**config.mk**
```make
export PLATFORM = ihp-sg13g2
export DESIGN_NAME = mem_arbiter_flat
export DESIGN_NICKNAME = d
export VERILOG_FILES = /design/src/rtl/mem_arbiter_pkg.sv /design/src/rtl/mem_arbiter_if.sv /design/src/rtl/rr_arbiter2.sv /design/src/rtl/mem_arbiter.sv /design/src/flat_wrapper.sv
export SDC_FILE = /design/constraint.sdc
export NUM_CORES = 1
export LEC_CHECK = 0
export ABC_AREA = 1
export BUFFER_PORTS_ARGS = -buffer_cell sg13g2_buf_2
export CAP_MARGIN = 20
export CORE_MARGIN = 20
export CORE_UTILIZATION = 45
export DETAILED_ROUTE_END_ITERATION = 8
export HOLD_SLACK_MARGIN = 0.15
export PLACE_DENSITY = 0.75
export SLEW_MARGIN = 40
export SYNTH_ARGS = -nofsm -noshare
export SYNTH_HDL_FRONTEND = slang
export SYNTH_SLANG_ARGS = --single-unit
```
**constraint.sdc**
```tcl
create_clock -name clk -period 1.2 [get_ports clk]
set_clock_uncertainty 0.05 [all_clocks]
set_input_delay 0.06 -clock clk [delete_from_list [all_inputs] [get_ports clk]]
set_output_delay 0.06 -clock clk [all_outputs]
set_load 0.02 [all_outputs]
```
**src/rtl/mem_arbiter_pkg.sv**
```systemverilog
// Shared FSM encoding and requester-port indices for the two-port memory arbiter.
package mem_arbiter_pkg;

  typedef enum logic [1:0] {
    IDLE   = 2'd0,
    ACCESS = 2'd1,
    RESP   = 2'd2
  } state_t;

  localparam logic PORT0 = 1'b0;
  localparam logic PORT1 = 1'b1;

endpackage

```
**src/rtl/mem_arbiter_if.sv**
```systemverilog
// Requester and data-memory signals of the arbiter, seen from the arbiter (slave)
// or from the requesters plus memory (master).
interface mem_arbiter_if #(
  parameter int addresswidth = 32,
  parameter int width        = 32
);
  logic                    req0, req1;
  logic                    we0, we1;
  logic [addresswidth-1:0] addr0, addr1;
  logic [width-1:0]        wdata0, wdata1;
  logic                    ack0, ack1;
  logic                    err0, err1;
  logic [width-1:0]        rdata;
  logic [addresswidth-1:0] mem_address;
  logic                    mem_write_en, mem_read_en;
  logic [width-1:0]        mem_data_in;
  logic [width-1:0]        mem_data_out;

  modport slave (
    input  req0, req1, we0, we1, addr0, addr1, wdata0, wdata1, mem_data_out,
    output ack0, ack1, err0, err1, rdata,
           mem_address, mem_write_en, mem_read_en, mem_data_in
  );

  modport master (
    output req0, req1, we0, we1, addr0, addr1, wdata0, wdata1, mem_data_out,
    input  ack0, ack1, err0, err1, rdata,
           mem_address, mem_write_en, mem_read_en, mem_data_in
  );
endinterface

```
**src/rtl/rr_arbiter2.sv**
```systemverilog
// Two-way round-robin pick: on contention the port not served last wins.
module rr_arbiter2
  import mem_arbiter_pkg::*;
(
  input  logic [1:0] req,
  input  logic       last,
  output logic       grant,
  output logic       valid
);

  always_comb begin
    valid = |req;
    grant = PORT0;
    if (req == 2'b11) grant = ~last;
    else if (req[1])  grant = PORT1;
  end

endmodule

```
**src/rtl/mem_arbiter.sv**
```systemverilog
// Arbitrates two requesters onto one data memory; IDLE samples, ACCESS drives
// the memory for one cycle, RESP returns ack/err/rdata for one cycle.
module mem_arbiter
  import mem_arbiter_pkg::*;
#(
  parameter int addresswidth = 32,
  parameter int width        = 32,
  parameter int memaddrbits  = 12
) (
  input  logic          clk,
  input  logic          reset_n,
  mem_arbiter_if.slave  bus
);

  state_t                  r_state, w_next;
  logic                    r_sel, r_we, r_last;
  logic [addresswidth-1:0] r_addr;
  logic [width-1:0]        r_wdata, r_rdata;
  logic                    w_gnt, w_vld, w_err;

  rr_arbiter2 u_rr (
    .req   ({bus.req1, bus.req0}),
    .last  (r_last),
    .grant (w_gnt),
    .valid (w_vld)
  );

  // Misaligned or beyond the decoded window: the memory is never touched.
  assign w_err = (|r_addr[1:0]) | (|(r_addr >> memaddrbits));

  always_ff @(posedge clk or negedge reset_n) begin
    if (!reset_n) r_state <= IDLE;
    else          r_state <= w_next;
  end

  always_comb begin
    w_next = r_state;
    case (r_state)
      IDLE:    if (w_vld) w_next = ACCESS;
      ACCESS:  w_next = RESP;
      RESP:    w_next = IDLE;
      default: w_next = IDLE;
    endcase
  end

  always_comb begin
    bus.mem_address  = '0;
    bus.mem_data_in  = '0;
    bus.mem_read_en  = 1'b0;
    bus.mem_write_en = 1'b0;
    bus.ack0         = 1'b0;
    bus.ack1         = 1'b0;
    bus.err0         = 1'b0;
    bus.err1         = 1'b0;
    if (r_state == ACCESS) begin
      bus.mem_address  = r_addr;
      bus.mem_data_in  = r_wdata;
      bus.mem_read_en  = !r_we && !w_err;
      bus.mem_write_en =  r_we && !w_err;
    end
    if (r_state == RESP) begin
      bus.ack0 = (r_sel == PORT0);
      bus.ack1 = (r_sel == PORT1);
      bus.err0 = (r_sel == PORT0) && w_err;
      bus.err1 = (r_sel == PORT1) && w_err;
    end
  end

  always_ff @(posedge clk or negedge reset_n) begin
    if (!reset_n) begin
      r_sel   <= PORT0;
      r_we    <= 1'b0;
      r_addr  <= '0;
      r_wdata <= '0;
      r_last  <= PORT1;
      r_rdata <= '0;
    end else begin
      if (r_state == IDLE && w_vld) begin
        r_sel   <= w_gnt;
        r_last  <= w_gnt;
        r_we    <= (w_gnt == PORT1) ? bus.we1    : bus.we0;
        r_addr  <= (w_gnt == PORT1) ? bus.addr1  : bus.addr0;
        r_wdata <= (w_gnt == PORT1) ? bus.wdata1 : bus.wdata0;
      end
      // Memory data settles on the negedge inside ACCESS.
      if (r_state == ACCESS && !r_we && !w_err) r_rdata <= bus.mem_data_out;
    end
  end

  assign bus.rdata = r_rdata;

endmodule

```
**src/flat_wrapper.sv**
```systemverilog
// flat-port wrapper written by rule: the top's interface ports become plain ports
module mem_arbiter_flat import mem_arbiter_pkg::*;
#(
  parameter int addresswidth = 32,
  parameter int width        = 32,
  parameter int memaddrbits  = 12
)
  (clk, reset_n, bus_req0, bus_req1, bus_we0, bus_we1, bus_addr0, bus_addr1, bus_wdata0, bus_wdata1, bus_mem_data_out, bus_ack0, bus_ack1, bus_err0, bus_err1, bus_rdata, bus_mem_address, bus_mem_write_en, bus_mem_read_en, bus_mem_data_in);
  mem_arbiter_if #(.addresswidth(addresswidth), .width(width)) bus_i ();
  input  logic clk;
  input  logic reset_n;
  input wire logic [$bits(bus_i.req0)-1:0] bus_req0;
  input wire logic [$bits(bus_i.req1)-1:0] bus_req1;
  input wire logic [$bits(bus_i.we0)-1:0] bus_we0;
  input wire logic [$bits(bus_i.we1)-1:0] bus_we1;
  input wire logic [$bits(bus_i.addr0)-1:0] bus_addr0;
  input wire logic [$bits(bus_i.addr1)-1:0] bus_addr1;
  input wire logic [$bits(bus_i.wdata0)-1:0] bus_wdata0;
  input wire logic [$bits(bus_i.wdata1)-1:0] bus_wdata1;
  input wire logic [$bits(bus_i.mem_data_out)-1:0] bus_mem_data_out;
  output wire logic [$bits(bus_i.ack0)-1:0] bus_ack0;
  output wire logic [$bits(bus_i.ack1)-1:0] bus_ack1;
  output wire logic [$bits(bus_i.err0)-1:0] bus_err0;
  output wire logic [$bits(bus_i.err1)-1:0] bus_err1;
  output wire logic [$bits(bus_i.rdata)-1:0] bus_rdata;
  output wire logic [$bits(bus_i.mem_address)-1:0] bus_mem_address;
  output wire logic [$bits(bus_i.mem_write_en)-1:0] bus_mem_write_en;
  output wire logic [$bits(bus_i.mem_read_en)-1:0] bus_mem_read_en;
  output wire logic [$bits(bus_i.mem_data_in)-1:0] bus_mem_data_in;
  assign bus_i.req0 = bus_req0;
  assign bus_i.req1 = bus_req1;
  assign bus_i.we0 = bus_we0;
  assign bus_i.we1 = bus_we1;
  assign bus_i.addr0 = bus_addr0;
  assign bus_i.addr1 = bus_addr1;
  assign bus_i.wdata0 = bus_wdata0;
  assign bus_i.wdata1 = bus_wdata1;
  assign bus_i.mem_data_out = bus_mem_data_out;
  assign bus_ack0 = bus_i.ack0;
  assign bus_ack1 = bus_i.ack1;
  assign bus_err0 = bus_i.err0;
  assign bus_err1 = bus_i.err1;
  assign bus_rdata = bus_i.rdata;
  assign bus_mem_address = bus_i.mem_address;
  assign bus_mem_write_en = bus_i.mem_write_en;
  assign bus_mem_read_en = bus_i.mem_read_en;
  assign bus_mem_data_in = bus_i.mem_data_in;
  mem_arbiter #(.addresswidth(addresswidth), .width(width), .memaddrbits(memaddrbits)) u_core (.clk(clk), .reset_n(reset_n), .bus(bus_i));
endmodule
```
==> results of run 1 <==
registers in the layout, indices dropped and copies added (netlist names):
| register | cells |
|---|---|
| u_core.r_wdata | 32 |
| u_core.r_state | 2 |
| u_core.r_last | 1 |
| u_core.r_we | 1 |
| u_core.r_addr | 32 |
| u_core.bus.rdata | 32 |
| u_core.r_sel | 1 |
per-stage QoR:
stage	instances	setup TNS, ns	worst slack, ns
after CTS	1125	-0.241	-0.0785
after global routing	1137	-4.60	-0.153
after global placement	925	0	0.0552
after detailed placement	925	0	0.0272
final	1137	-0.775	-0.0856
after floorplan	606	0	0.171
cell type report:
type                    instances  area [um^2]  share of cell area
clock buffers                  17          749              0.0445
multi-input cells             440         3830               0.227
flip-flops and latches        101         4970               0.295
inverters                      26          180              0.0107
repair buffers                542         7050               0.419
clock inverters                11         59.9             0.00356
placed cells by master (no fill, tap or decap), types with 5 or more instances in the layout:
master / Yosys / routed
buf_8: 6 / 39
buf_1: 15 / 49
buf_2: 14 / 265
a22oi_1: 8 / 8
nor2b_2: 0 / 45
buf_4: 4 / 13
nand2_2: 5 / 14
o21ai_1: 10 / 10
nor2_2: 13 / 19
dlygate4sd3_1: 0 / 166
nor2b_1: 56 / 11
nand2_1: 241 / 232
inv_2: 12 / 12
nand3_1: 90 / 90
nor2_1: 11 / 5
buf_16: 0 / 27
dfrbpq_2: 0 / 11
inv_1: 14 / 22
dfrbpq_1: 101 / 90
worst reg2reg max path: stages (launching register included):
cell	delay [ns]
dfrbpq_1	0.17
buf_1	0.07
nor2_1	0.09
o21ai_1	0.13
buf_1	0.10
inv_2	0.03
nand2_2	0.07
inv_4	0.06
buf_8	0.10
buf_2	0.09
nand2_1	0.10
nand3_1	0.08
per-layer routing:
layer | vias to the layer above | GRT usage
Metal2 | 3212 | 0.378
Metal5 | - | 0
Metal1 | 3064 | -
Metal4 | 4 | 0.0202
Metal3 | 479 | 0.192
cells by family (layout without fill, tap and decap cells):
family,count (synthesis),after routing,synth area share
AND/OR/NAND/NOR,420,420,0.371
flip-flops,101,101,0.541
buffers and inverters,65,596,0.0655
AO/OA/AOI/OAI,20,20,0.0222
what timing repair did:
item,in CTS,in global routing
gates resized for setup,63,126
setup buffers,8,12
setup endpoints to repair,68,150
hold buffers,165,2
endpoints found under the hold margin,116,2
pin swaps,6,13
report_power, final:
part	switching, W	internal (W)
Combinational	0.00318	0.00353
Sequential	0.000502	0.00600
Clock	0.00106	0.00202
worst max-delay path by stage:
stage / startpoint / to / slack (ns) / depth (start not counted)
2_1_floorplan: u_core.r_addr[19] / u_core.bus.rdata[10] / 0.17 / 8
3_3_place_gp: bus_req0 / u_core.r_addr[28] / 0.06 / 7
3_5_place_dp: u_core.r_addr[28] / u_core.bus.rdata[27] / 0.03 / 9
4_1_cts: u_core.r_addr[16] / bus_mem_write_en / -0.08 / 8
5_1_grt: u_core.r_addr[22] / bus_mem_write_en / -0.15 / 8
6_report: u_core.r_addr[22] / bus_mem_read_en / -0.09 / 10
==> out/summary.txt, run 1 <==
========================================================================================================
Share of the yosys chip area belonging to registers                                                0.541
Gate family responsible for the most delay along the worst path                             simple AND/OR/NAND/NOR gates
Post-route antenna net violation count                                                                 0
Worst-case hold path end point                                                              u_core.bus.rdata[0]
Proportion of layout cells with a drive suffix above 1                                             0.397
Setup ws final                                                                                -0.0856 ns
Remaining global-route overflow                                                                        0
Routed length per placed instance                                                                34.7 um
Detailed-route wire length                                                                      39500 um
Filler Cells Inserted                                                                                585
Required time worst endpoint                                                                     1.09 ns
Count of warnings emitted by yosys                                                                     1
Power Total                                                                                     0.0163 W
Non-Filler Cell Area, Final                                                                   16800 um^2
Number of primary I/O pins                                                                           268
Largest cells by area after synthesis                                                       dfrbpq_1 (54%), nand2_1 (19%), nand3_1 (8.9%)
Mapped cell area                                                                               9150 um^2
Initial antenna violation count                                                                        0
TritonCTS clock tree                                                                               built
Effective utilization at floorplan                                                                 0.460
Maximum net fanout on the critical path                                                                3
Leakage power total                                                                               417 nW
Area post-placement                                                                           12000 um^2
Post-CTS clock slew at the launch and capture registers of the worst setup and hold paths        0.03 ns
Run status                                                                                  finished, violations left
Fmax                                                                                             778 MHz
Cell taking the most area after synthesis                                                       dfrbpq_1
Metal3 wire len                                                                                 15100 um
Hold Slack                                                                                      0.235 ns
Series of cell instances along the critical path                                            nor2_2, nand2_2, nor2_2, nand2_2, nor2_2, nand3_1, buf_4, buf_8, inv_4, buf_8
Worst hold path class                                                                       flip-flop to flip-flop
Start point of the worst hold path                                                          u_core.bus.rdata[0]
Delay of the slowest cell on the worst path                                                      0.19 ns
Input/output buffers                                                                                 267
Net total in the final layout                                                                       1294
Critical register-to-register path endpoint                                                 u_core.r_wdata[3]
Post-synthesis average cell area                                                               15.1 um^2
Core box area                                                                                 19900 um^2
Half-perimeter wire length of the detailed placement result                                     22100 um
Vertical die dimension                                                                            183 um
Row count                                                                                             37
Area added between synthesis and finish                                                            84.1%
First-pass GRT wire length                                                                      51800 um
Post-route fraction of the period consumed by the critical path                                     1.07
Number of max-capacitance violations reported                                                          0
Peak supply drop                                                                                 29.7 mV
Main synth FF type                                                                              dfrbpq_1
Maximum number of pins on one net before global-route repair                                          17
Number of cells traversed by the worst register-to-register path                                      11
Antenna diode count                                                                                    0
Max-fanout violation count                                                                             1
Remaining routing DRC violations                                                                       0
Buffer depth of the longest clock path                                                                 2
Worst setup EP type                                                                          output port
Number of clock sinks                                                                                101
Number of global-route vias before repair                                                           6483
Drt initial violations                                                                               611
Crit path max-delay cell type                                                                   dfrbpq_2
Metal2 WL                                                                                       20000 um
Vias/cell                                                                                           5.94
Reg2Reg Launch Point                                                                        u_core.r_state[1]
Horizontal extent of the die                                                                      183 um
Routability Congestion                                                                             0.632
Setup crit start kind                                                                          flip-flop
Number of synthesized register bits                                                                  101
Failing checks                                                                              fanout limit, setup timing
Worst path buffer plus inverter count                                                                  4
Count of mapped cells out of synthesis                                                               606
Number of hold violations in the final report                                                          0
RSZ-0062 raised after global routing                                                                 yes
Tapcells inserted                                                                                      0
Post-synth net total                                                                                 772
Slew @ Worst Pin                                                                                0.252 ns
Metal4 WL post-DR                                                                                4320 um
Shortest period the worst path allows                                                            1.29 ns
Total CTS buffers                                                                                     17
Synth cell types                                                                                      20
Root cell of the clock tree                                                                        buf_8
WS Path Type                                                                                flip-flop to output port
Proportion of netlist area held by the largest area contributor                                    0.541
CTS H-tree depth                                                                                       4
Die footprint                                                                                 33300 um^2
CP arrival                                                                                       1.18 ns
Max transition margin                                                                              0.899
Number of iterations in the first detailed-routing pass                                                5
Later-pin clock latency in the skew report                                                       0.29 ns
Count leader, synth                                                                              nand2_1
Worst hold stages                                                                                      2
Most used standard cells in the synthesized netlist                                         nand2_1 (241), dfrbpq_1 (101), nand3_1 (90)
FF-to-FF setup slack                                                                            -0.07 ns
Power per unit of standard cell area                                                         968 nW/um^2
Setup-violating endpoint count in the final report                                                    35
Most Frequent Cell on Critical Path                                                               nor2_2
Vias after detailed routing                                                                         6759
Fin. max-slew vios                                                                                     0
Final core utilization                                                                             0.847
Overall track demand over capacity in global routing                                               0.141
Highest metal used                                                                                Metal5
========================================================================================================
(Power assumes the default switching activity.)
==> inputs of run 2 (changes only) <==
==> constraint.sdc (replaced) <==
create_clock -name clk -period 1.2 [get_ports clk]
set_clock_uncertainty 0.05 [all_clocks]
set_input_delay 0.18 -clock clk [delete_from_list [all_inputs] [get_ports clk]]
set_output_delay 0.18 -clock clk [all_outputs]
set_load 0.02 [all_outputs]
==> out/summary.txt, run 2 (synthesis gave the netlist of run 1 again) <==
========================================================================================================
Run status                                                                                  finished, violations left
Failing checks                                                                              fanout limit, setup timing
Initial antenna violation count                                                                        0   unchanged
Maximum number of pins on one net before global-route repair                                          17   unchanged
Non-Filler Cell Area, Final                                                                   17500 um^2   +4.0%
Worst hold path class                                                                       flip-flop to flip-flop
Detailed-route wire length                                                                      41300 um   +4.5%
Antenna diode count                                                                                    0   unchanged
Vias/cell                                                                                           6.24   +5.0%
TritonCTS clock tree                                                                               built
Setup Slack @ Placement                                                                        -0.111 ns   -0.138 ns
Tapcells inserted                                                                                      0   unchanged
Setup tns final                                                                                 -9.48 ns   -8.71 ns
Setup-violating endpoint count in the final report                                                   100   +190%
Max-fanout violation count                                                                             1   unchanged
Row count                                                                                             37   unchanged
Effective utilization at floorplan                                                                 0.460   unchanged
Area post-placement                                                                           12200 um^2   +1.2%
Number of clock sinks                                                                                101   unchanged
CP arrival                                                                                       1.20 ns   +0.02 ns
Required time worst endpoint                                                                     0.97 ns   -0.12 ns
Proportion of layout cells with a drive suffix above 1                                             0.438   +0.0411
Total CTS buffers                                                                                     17   unchanged
Net total in the final layout                                                                       1297   +0.23%
Metal4 WL post-DR                                                                                4630 um   +7.1%
Commonest cells after routing, fill and taps aside                                          buf_2 (254), nand2_1 (199), dlygate4sd3_1 (164), nand3_1 (90), dfrbpq_1 (90)
Later-pin clock latency in the skew report                                                       0.30 ns   about the same
Routability Congestion                                                                             0.630   -0.32%
CTS H-tree depth                                                                                       4   unchanged
Core box area                                                                                 19900 um^2   unchanged
Number of global-route vias before repair                                                           6560   +1.2%
Number of hold violations in the final report                                                          0   unchanged
Leakage power total                                                                               406 nW   -2.6%
Peak supply drop                                                                                 15.1 mV   -49%
Max transition margin                                                                              0.900   about the same
Drt initial violations                                                                               894   +46%
Shortest period the worst path allows                                                            1.43 ns   +0.143 ns
Number of max-capacitance violations reported                                                          0   unchanged
Die footprint                                                                                 33300 um^2   unchanged
Power per unit of standard cell area                                                         953 nW/um^2   -1.6%
Vertical die dimension                                                                            183 um   unchanged
Filler Cells Inserted                                                                                496   -15%
Vias after detailed routing                                                                         7114   +5.3%
Post-route fraction of the period consumed by the critical path                                     1.19   +0.119
Buffer depth of the longest clock path                                                                 2   unchanged
Overall track demand over capacity in global routing                                               0.140   -0.00162
Half-perimeter wire length of the detailed placement result                                     21800 um   -1.4%
Number of primary I/O pins                                                                           268   unchanged
Metal3 wire len                                                                                 15700 um   +3.6%
Root cell of the clock tree                                                                        buf_8
Number of iterations in the first detailed-routing pass                                                5   unchanged
WS Path Type                                                                                flip-flop to output port
Worst setup EP type                                                                          output port
Hold Slack                                                                                      0.235 ns   +0.000259 ns
Horizontal extent of the die                                                                      183 um   unchanged
Fmax                                                                                             700 MHz   -10%
Remaining global-route overflow                                                                        0   unchanged
First-pass GRT wire length                                                                      51400 um   -0.85%
Most common cell after layout, fill and taps aside                                                 buf_2
Metal2 WL                                                                                       20900 um   +4.7%
Routed length per placed instance                                                                36.2 um   +4.2%
Post-route antenna net violation count                                                                 0   unchanged
Input/output buffers                                                                                 267   unchanged
RSZ-0062 raised after global routing                                                                 yes
Post-CTS clock slew at the launch and capture registers of the worst setup and hold paths        0.03 ns   about the same
Maximum net fanout on the critical path                                                                2   -1
Slew @ Worst Pin                                                                                0.251 ns   -0.00134 ns
Setup ws final                                                                                 -0.229 ns   -0.143 ns
Setup crit start kind                                                                          flip-flop
Area added between synthesis and finish                                                            91.4%
Remaining routing DRC violations                                                                       0   unchanged
Fin. max-slew vios                                                                                     0   unchanged
========================================================================================================
## run 2: changes by cell type in the layout (fill, tap and decap cells not counted), moves of 4 or more
cell     change
nand2_2     +33
buf_16       +6
nand2_1     -33
buf_8       +22
buf_1        -8
buf_4        -4
buf_2       -11
## run 2: metrics by stage
stage / power, W / utilization / cells
3_3_place_gp: 0.0107 / 0.612 / 932
2_1_floorplan: 0.00891 / - / 606
4_1_cts: 0.0145 / 0.803 / 1133
5_1_grt: 0.0172 / 0.881 / 1140
6_report: 0.0167 / 0.881 / 1140
3_5_place_dp: 0.0108 / 0.612 / 933
## run 2: per-layer routing
layer,GRT usage,vias up,part of all wire
Metal2,0.372,3467,0.51
Metal3,0.195,573,0.38
Metal5,0,-,0.00053
Metal1,-,3064,-
Metal4,0.0156,10,0.11
## run 2: final cells by class
| class | instances | area [um^2] | share of cell area |
|---|---|---|---|
| sequential | 101 | 4970 | 0.284 |
| clock buffer | 17 | 749 | 0.0428 |
| multi-input combinational | 440 | 3960 | 0.226 |
| timing repair buffer | 545 | 7600 | 0.434 |
| clock inverter | 11 | 59.9 | 0.00342 |
| inverter | 26 | 180 | 0.0103 |
## run 2: worst paths after layout
check                                     start              endpoint  slack (ns)  cells after the start
max                           u_core.r_addr[14]      bus_mem_write_en       -0.23                      8
min                        u_core.bus.rdata[10]  u_core.bus.rdata[10]        0.24                      2
max reg2reg                   u_core.r_addr[29]  u_core.bus.rdata[13]       -0.13                     12
min reg2reg                u_core.bus.rdata[10]  u_core.bus.rdata[10]        0.24                      2
max in group asynchronous               reset_n   u_core.bus.rdata[7]        0.20                      4
min in group asynchronous               reset_n      u_core.r_addr[6]        0.46                      2
## run 2: what timing repair did
item                                    CTS  global route
pin swaps                                 3            16
hold buffers                            164             0
gates resized for setup                  58           198
endpoints found under the setup margin   92           135
setup buffers                             9             9
endpoints found under the hold margin    99             0
## run 2: critical path, stage by stage, from the launching register on
cell and delay (ns):
dfrbpq_1 0.19, inv_2 0.05, nand2_1 0.09, nor2_2 0.07
nand2_2 0.08, nor3_2 0.14, buf_8 0.10, and2_1 0.10
buf_8 0.09
## run 2: report_power, final
group | total (W) | switching, W | internal, W
logic | 0.00706 | 0.00326 | 0.00381
registers | 0.00652 | 0.000520 | 0.00600
clock network | 0.00309 | 0.00107 | 0.00202
==> inputs of run 3 (changes only) <==
SYNTH_HIERARCHICAL = 1   (was default)
==> out/summary.txt, run 3 <==
========================================================================================================
Count of mapped cells out of synthesis                                                               610   +0.66%
Number of hold violations in the final report                                                          0   unchanged
Setup tns final                                                                                 -7.02 ns   +2.46 ns
Mapped cell area                                                                               9130 um^2   -0.20%
Failing checks                                                                              fanout limit, setup timing
Placed Cells incl. Taps                                                                              925   -0.86%
Buffer depth of the longest clock path                                                                 2   unchanged
Area fraction in and, or, nand and nor cells after synthesis                                       0.380   +0.00849
Commonest cells after routing, fill and taps aside                                          buf_2 (249), nand2_1 (225), dlygate4sd3_1 (163), nand3_1 (93), dfrbpq_1 (93)
Number of primary I/O pins                                                                           268   unchanged
Synth cell types                                                                                      23   +15%
Overall track demand over capacity in global routing                                               0.145   +0.00499
Cell taking the most area after synthesis                                                       dfrbpq_1
Parity-gate share of the synthesized area counting xor and xnor cells                                  0   unchanged
Area post-placement                                                                           12000 um^2   -1.6%
Count of warnings emitted by yosys                                                                     5   +4
Post-synth net total                                                                                 776   +0.52%
Non-Filler Cell Area, Final                                                                   17200 um^2   -1.6%
Antenna diode count                                                                                    0   unchanged
RSZ-0062 raised after global routing                                                                 yes
Metal3 wire len                                                                                 15400 um   -1.8%
Core box area                                                                                 19300 um^2   -2.7%
Slew @ Worst Pin                                                                                0.236 ns   -0.0147 ns
Area added between synthesis and finish                                                            88.8%
Number of iterations in the first detailed-routing pass                                                5   unchanged
Run status                                                                                  finished, violations left
WS Path Type                                                                                flip-flop to flip-flop
Worst hold stages                                                                                      6   +4
Horizontal extent of the die                                                                      182 um   about the same
CTS H-tree depth                                                                                       4   unchanged
Sequential Power Share                                                                             0.392   about the same
Required time worst endpoint                                                                     1.31 ns   +0.34 ns
Post-route fraction of the period consumed by the critical path                                     1.19   about the same
Delay of the slowest cell on the worst path                                                      0.22 ns   +0.03 ns
Total CTS buffers                                                                                     17   unchanged
CP arrival                                                                                       1.54 ns   +0.34 ns
Internal power                                                                                  0.0118 W   -0.62%
Net total in the final layout                                                                       1297   unchanged
Most used standard cells in the synthesized netlist                                         nand2_1 (246), dfrbpq_1 (101), nand3_1 (93)
Row count                                                                                             36   -2.7%
Routability Congestion                                                                             0.640   +1.6%
Gate family responsible for the most delay along the worst path                             simple AND/OR/NAND/NOR gates
Root cell of the clock tree                                                                        buf_8
Share of power burned in combinational logic                                                       0.422   -0.002
TritonCTS clock tree                                                                               built
Post-CTS clock slew at the launch and capture registers of the worst setup and hold paths        0.03 ns   about the same
Main synth FF type                                                                              dfrbpq_1
Shortest period the worst path allows                                                            1.43 ns   -0.00104 ns
Power per unit of standard cell area                                                         963 nW/um^2   +1.0%
Final cell count without fillers                                                                    1140   unchanged
FF-to-FF setup slack                                                                            -0.23 ns   -0.10 ns
Leakage power total                                                                               377 nW   -7.1%
Start point of the worst hold path                                                              bus_req1
Main combinational cell family by area after synthesis                                      simple AND/OR/NAND/NOR gates
Filler Cells Inserted                                                                                488   -1.6%
Worst hold path class                                                                       primary input to flip-flop
Remaining global-route overflow                                                                        0   unchanged
Number of clock sinks                                                                                101   unchanged
Net switching component of the power                                                           0.00482 W   -0.39%
Initial antenna violation count                                                                        0   unchanged
Setup ws final                                                                                 -0.228 ns   +0.00104 ns
Post-route antenna net violation count                                                                 0   unchanged
Worst-case hold path end point                                                              u_core/r_sel
Count leader, synth                                                                              nand2_1
Setup crit start kind                                                                          flip-flop
Peak supply drop                                                                                 25.2 mV   +67%
Net switching share of the total power                                                             0.291   +0.000473
Effective utilization at floorplan                                                                 0.472   +0.0118
Share of total power in the clock network                                                          0.186   about the same
Total stage count of the critical path                                                                12   +4
Later-pin clock latency in the skew report                                                       0.29 ns   about the same
Proportion of netlist area held by the largest area contributor                                    0.542   +0.00107
Series of cell instances along the critical path                                            nor2_2, nand2_2, nor2_2, nand2_2, buf_1, nor3_2, buf_1, buf_2, buf_8, buf_8, nand3_1, nand2_1
Proportion of layout cells with a drive suffix above 1                                             0.416   -0.0219
Number of max-capacitance violations reported                                                          0   unchanged
Fin. max-slew vios                                                                                     0   unchanged
Area occupied by multi-input gates                                                             3930 um^2   -0.64%
Share of the yosys chip area belonging to registers                                                0.542   +0.00107
Metal2 WL                                                                                       20900 um   -0.11%
Remaining routing DRC violations                                                                       0   unchanged
Vertical die dimension                                                                            182 um   about the same
Die footprint                                                                                 33300 um^2   -0.15%
Number of synthesized register bits                                                                  101   unchanged
Half-perimeter wire length of the detailed placement result                                     21800 um   +0.13%
First-pass GRT wire length                                                                      53400 um   +3.8%
Largest cells by area after synthesis                                                       dfrbpq_1 (54%), nand2_1 (20%), nand3_1 (9.2%)
Power Total                                                                                     0.0166 W   -0.55%
Reg2Reg Launch Point                                                                        u_core/r_addr[25]
Maximum net fanout on the critical path                                                                8   +6
Worst path buffer plus inverter count                                                                  5   +2
Routed length per placed instance                                                                36.7 um   +1.3%
Drt initial violations                                                                               684   -23%
Fmax                                                                                             700 MHz   about the same
Share of synthesized area spent on multiplexers                                                        0   unchanged
Number of global-route vias before repair                                                           6642   +1.3%
Worst setup EP type                                                                            flip-flop
Max-fanout violation count                                                                             1   unchanged
Most common cell after layout, fill and taps aside                                                 buf_2
Final core utilization                                                                             0.891   +0.0102
Vias/cell                                                                                           6.30   +0.91%
Synthesized-area fraction occupied by ao, oa, aoi and oai cells                                   0.0167   -0.00551
Input/output buffers                                                                                 267   unchanged
Detailed-route wire length                                                                      41800 um   +1.3%
Tapcells inserted                                                                                      0   unchanged
Crit path max-delay cell type                                                                   dfrbpq_1
Max transition margin                                                                              0.906   +0.00587
Post-synthesis average cell area                                                               15.0 um^2   -0.85%
Number of cells traversed by the worst register-to-register path                                      12   unchanged
Area of all sequential standard cells                                                          4960 um^2   -0.11%
Maximum number of pins on one net before global-route repair                                          17   unchanged
Vias after detailed routing                                                                         7179   +0.91%
Critical register-to-register path endpoint                                                 u_core/bus.rdata[13]
Metal4 WL post-DR                                                                                5380 um   +16%
Setup-violating endpoint count in the final report                                                    96   -4.0%
========================================================================================================
-- run 3: changes by cell type after synthesis, sizes merged, moves of 2 or more --
cell	change
o21ai	-4
a21oi	+3
nand3	+3
nand2	+5
a21o	-2
a22oi	-2
-- run 3: cells by family after synthesis --
group                  count (synthesis)
AO/OA/AOI/OAI                         15
buffers and inverters                 65
flip-flops                           101
AND/OR/NAND/NOR                      429
-- run 3: power groups by stage --
stage | clock network, W | registers (W) | logic [W]
after CTS | 0.00308 | 0.00639 | 0.00551
after floorplan | 0 | 0.00628 | 0.00256
final | 0.00308 | 0.00650 | 0.00700
after global routing | 0.00323 | 0.00655 | 0.00731
after detailed placement | 0 | 0.00641 | 0.00411
after global placement | 0 | 0.00639 | 0.00401
-- run 3: layout make-up --
type                       count  area share
timing repair buffer         541       0.427
sequential                   101       0.288
multi-input combinational    444       0.228
clock buffer                  17      0.0435
inverter                      26      0.0103
clock inverter                11     0.00347
-- run 3: metal layers --
metal | vias up | part of all wire | track usage
Metal4 | 18 | 0.13 | 0.0252
Metal1 | 3070 | - | -
Metal3 | 637 | 0.37 | 0.191
Metal2 | 3454 | 0.50 | 0.389
Metal5 | - | 0.0031 | 0.000944
-- run 3: worst max path at each step --
| stage | start | end | slack, ns |
|---|---|---|---|
| 3_5_place_dp | bus_req1 | u_core/r_addr[27] | -0.07 |
| 5_1_grt | u_core/r_addr[27] | bus_mem_write_en | -0.29 |
| 4_1_cts | u_core/r_addr[1] | bus_mem_read_en | -0.22 |
| 2_1_floorplan | u_core/r_addr[22] | bus_mem_write_en | 0.08 |
| 6_report | u_core/r_addr[25] | u_core/bus.rdata[13] | -0.23 |
| 3_3_place_gp | bus_req1 | u_core/r_addr[4] | -0.009 |
-- run 3: tightest hold or removal path: cells and delay by family --
kind,cells,cell delay (ns)
AO/OA/AOI/OAI,2,0.09
AND/OR/NAND/NOR,1,0.06
buffers and inverters,3,0.19
-- run 3: through the flow --
step,hold WS (ns),setup slack [ns]
after floorplan,0.201,0.0774
after global placement,0.225,-0.00905
after detailed placement,0.229,-0.0686
after CTS,0.238,-0.218
after global routing,0.239,-0.293
final,0.249,-0.228
-- run 3: timing repair --
item / 4_1_cts / 5_1_grt
hold buffers: 163 / 0
gates resized for setup: 99 / 127
endpoints found under the setup margin: 90 / 165
pin swaps: 9 / 28
setup buffers: 10 / 19
hold endpoints to repair: 99 / 0
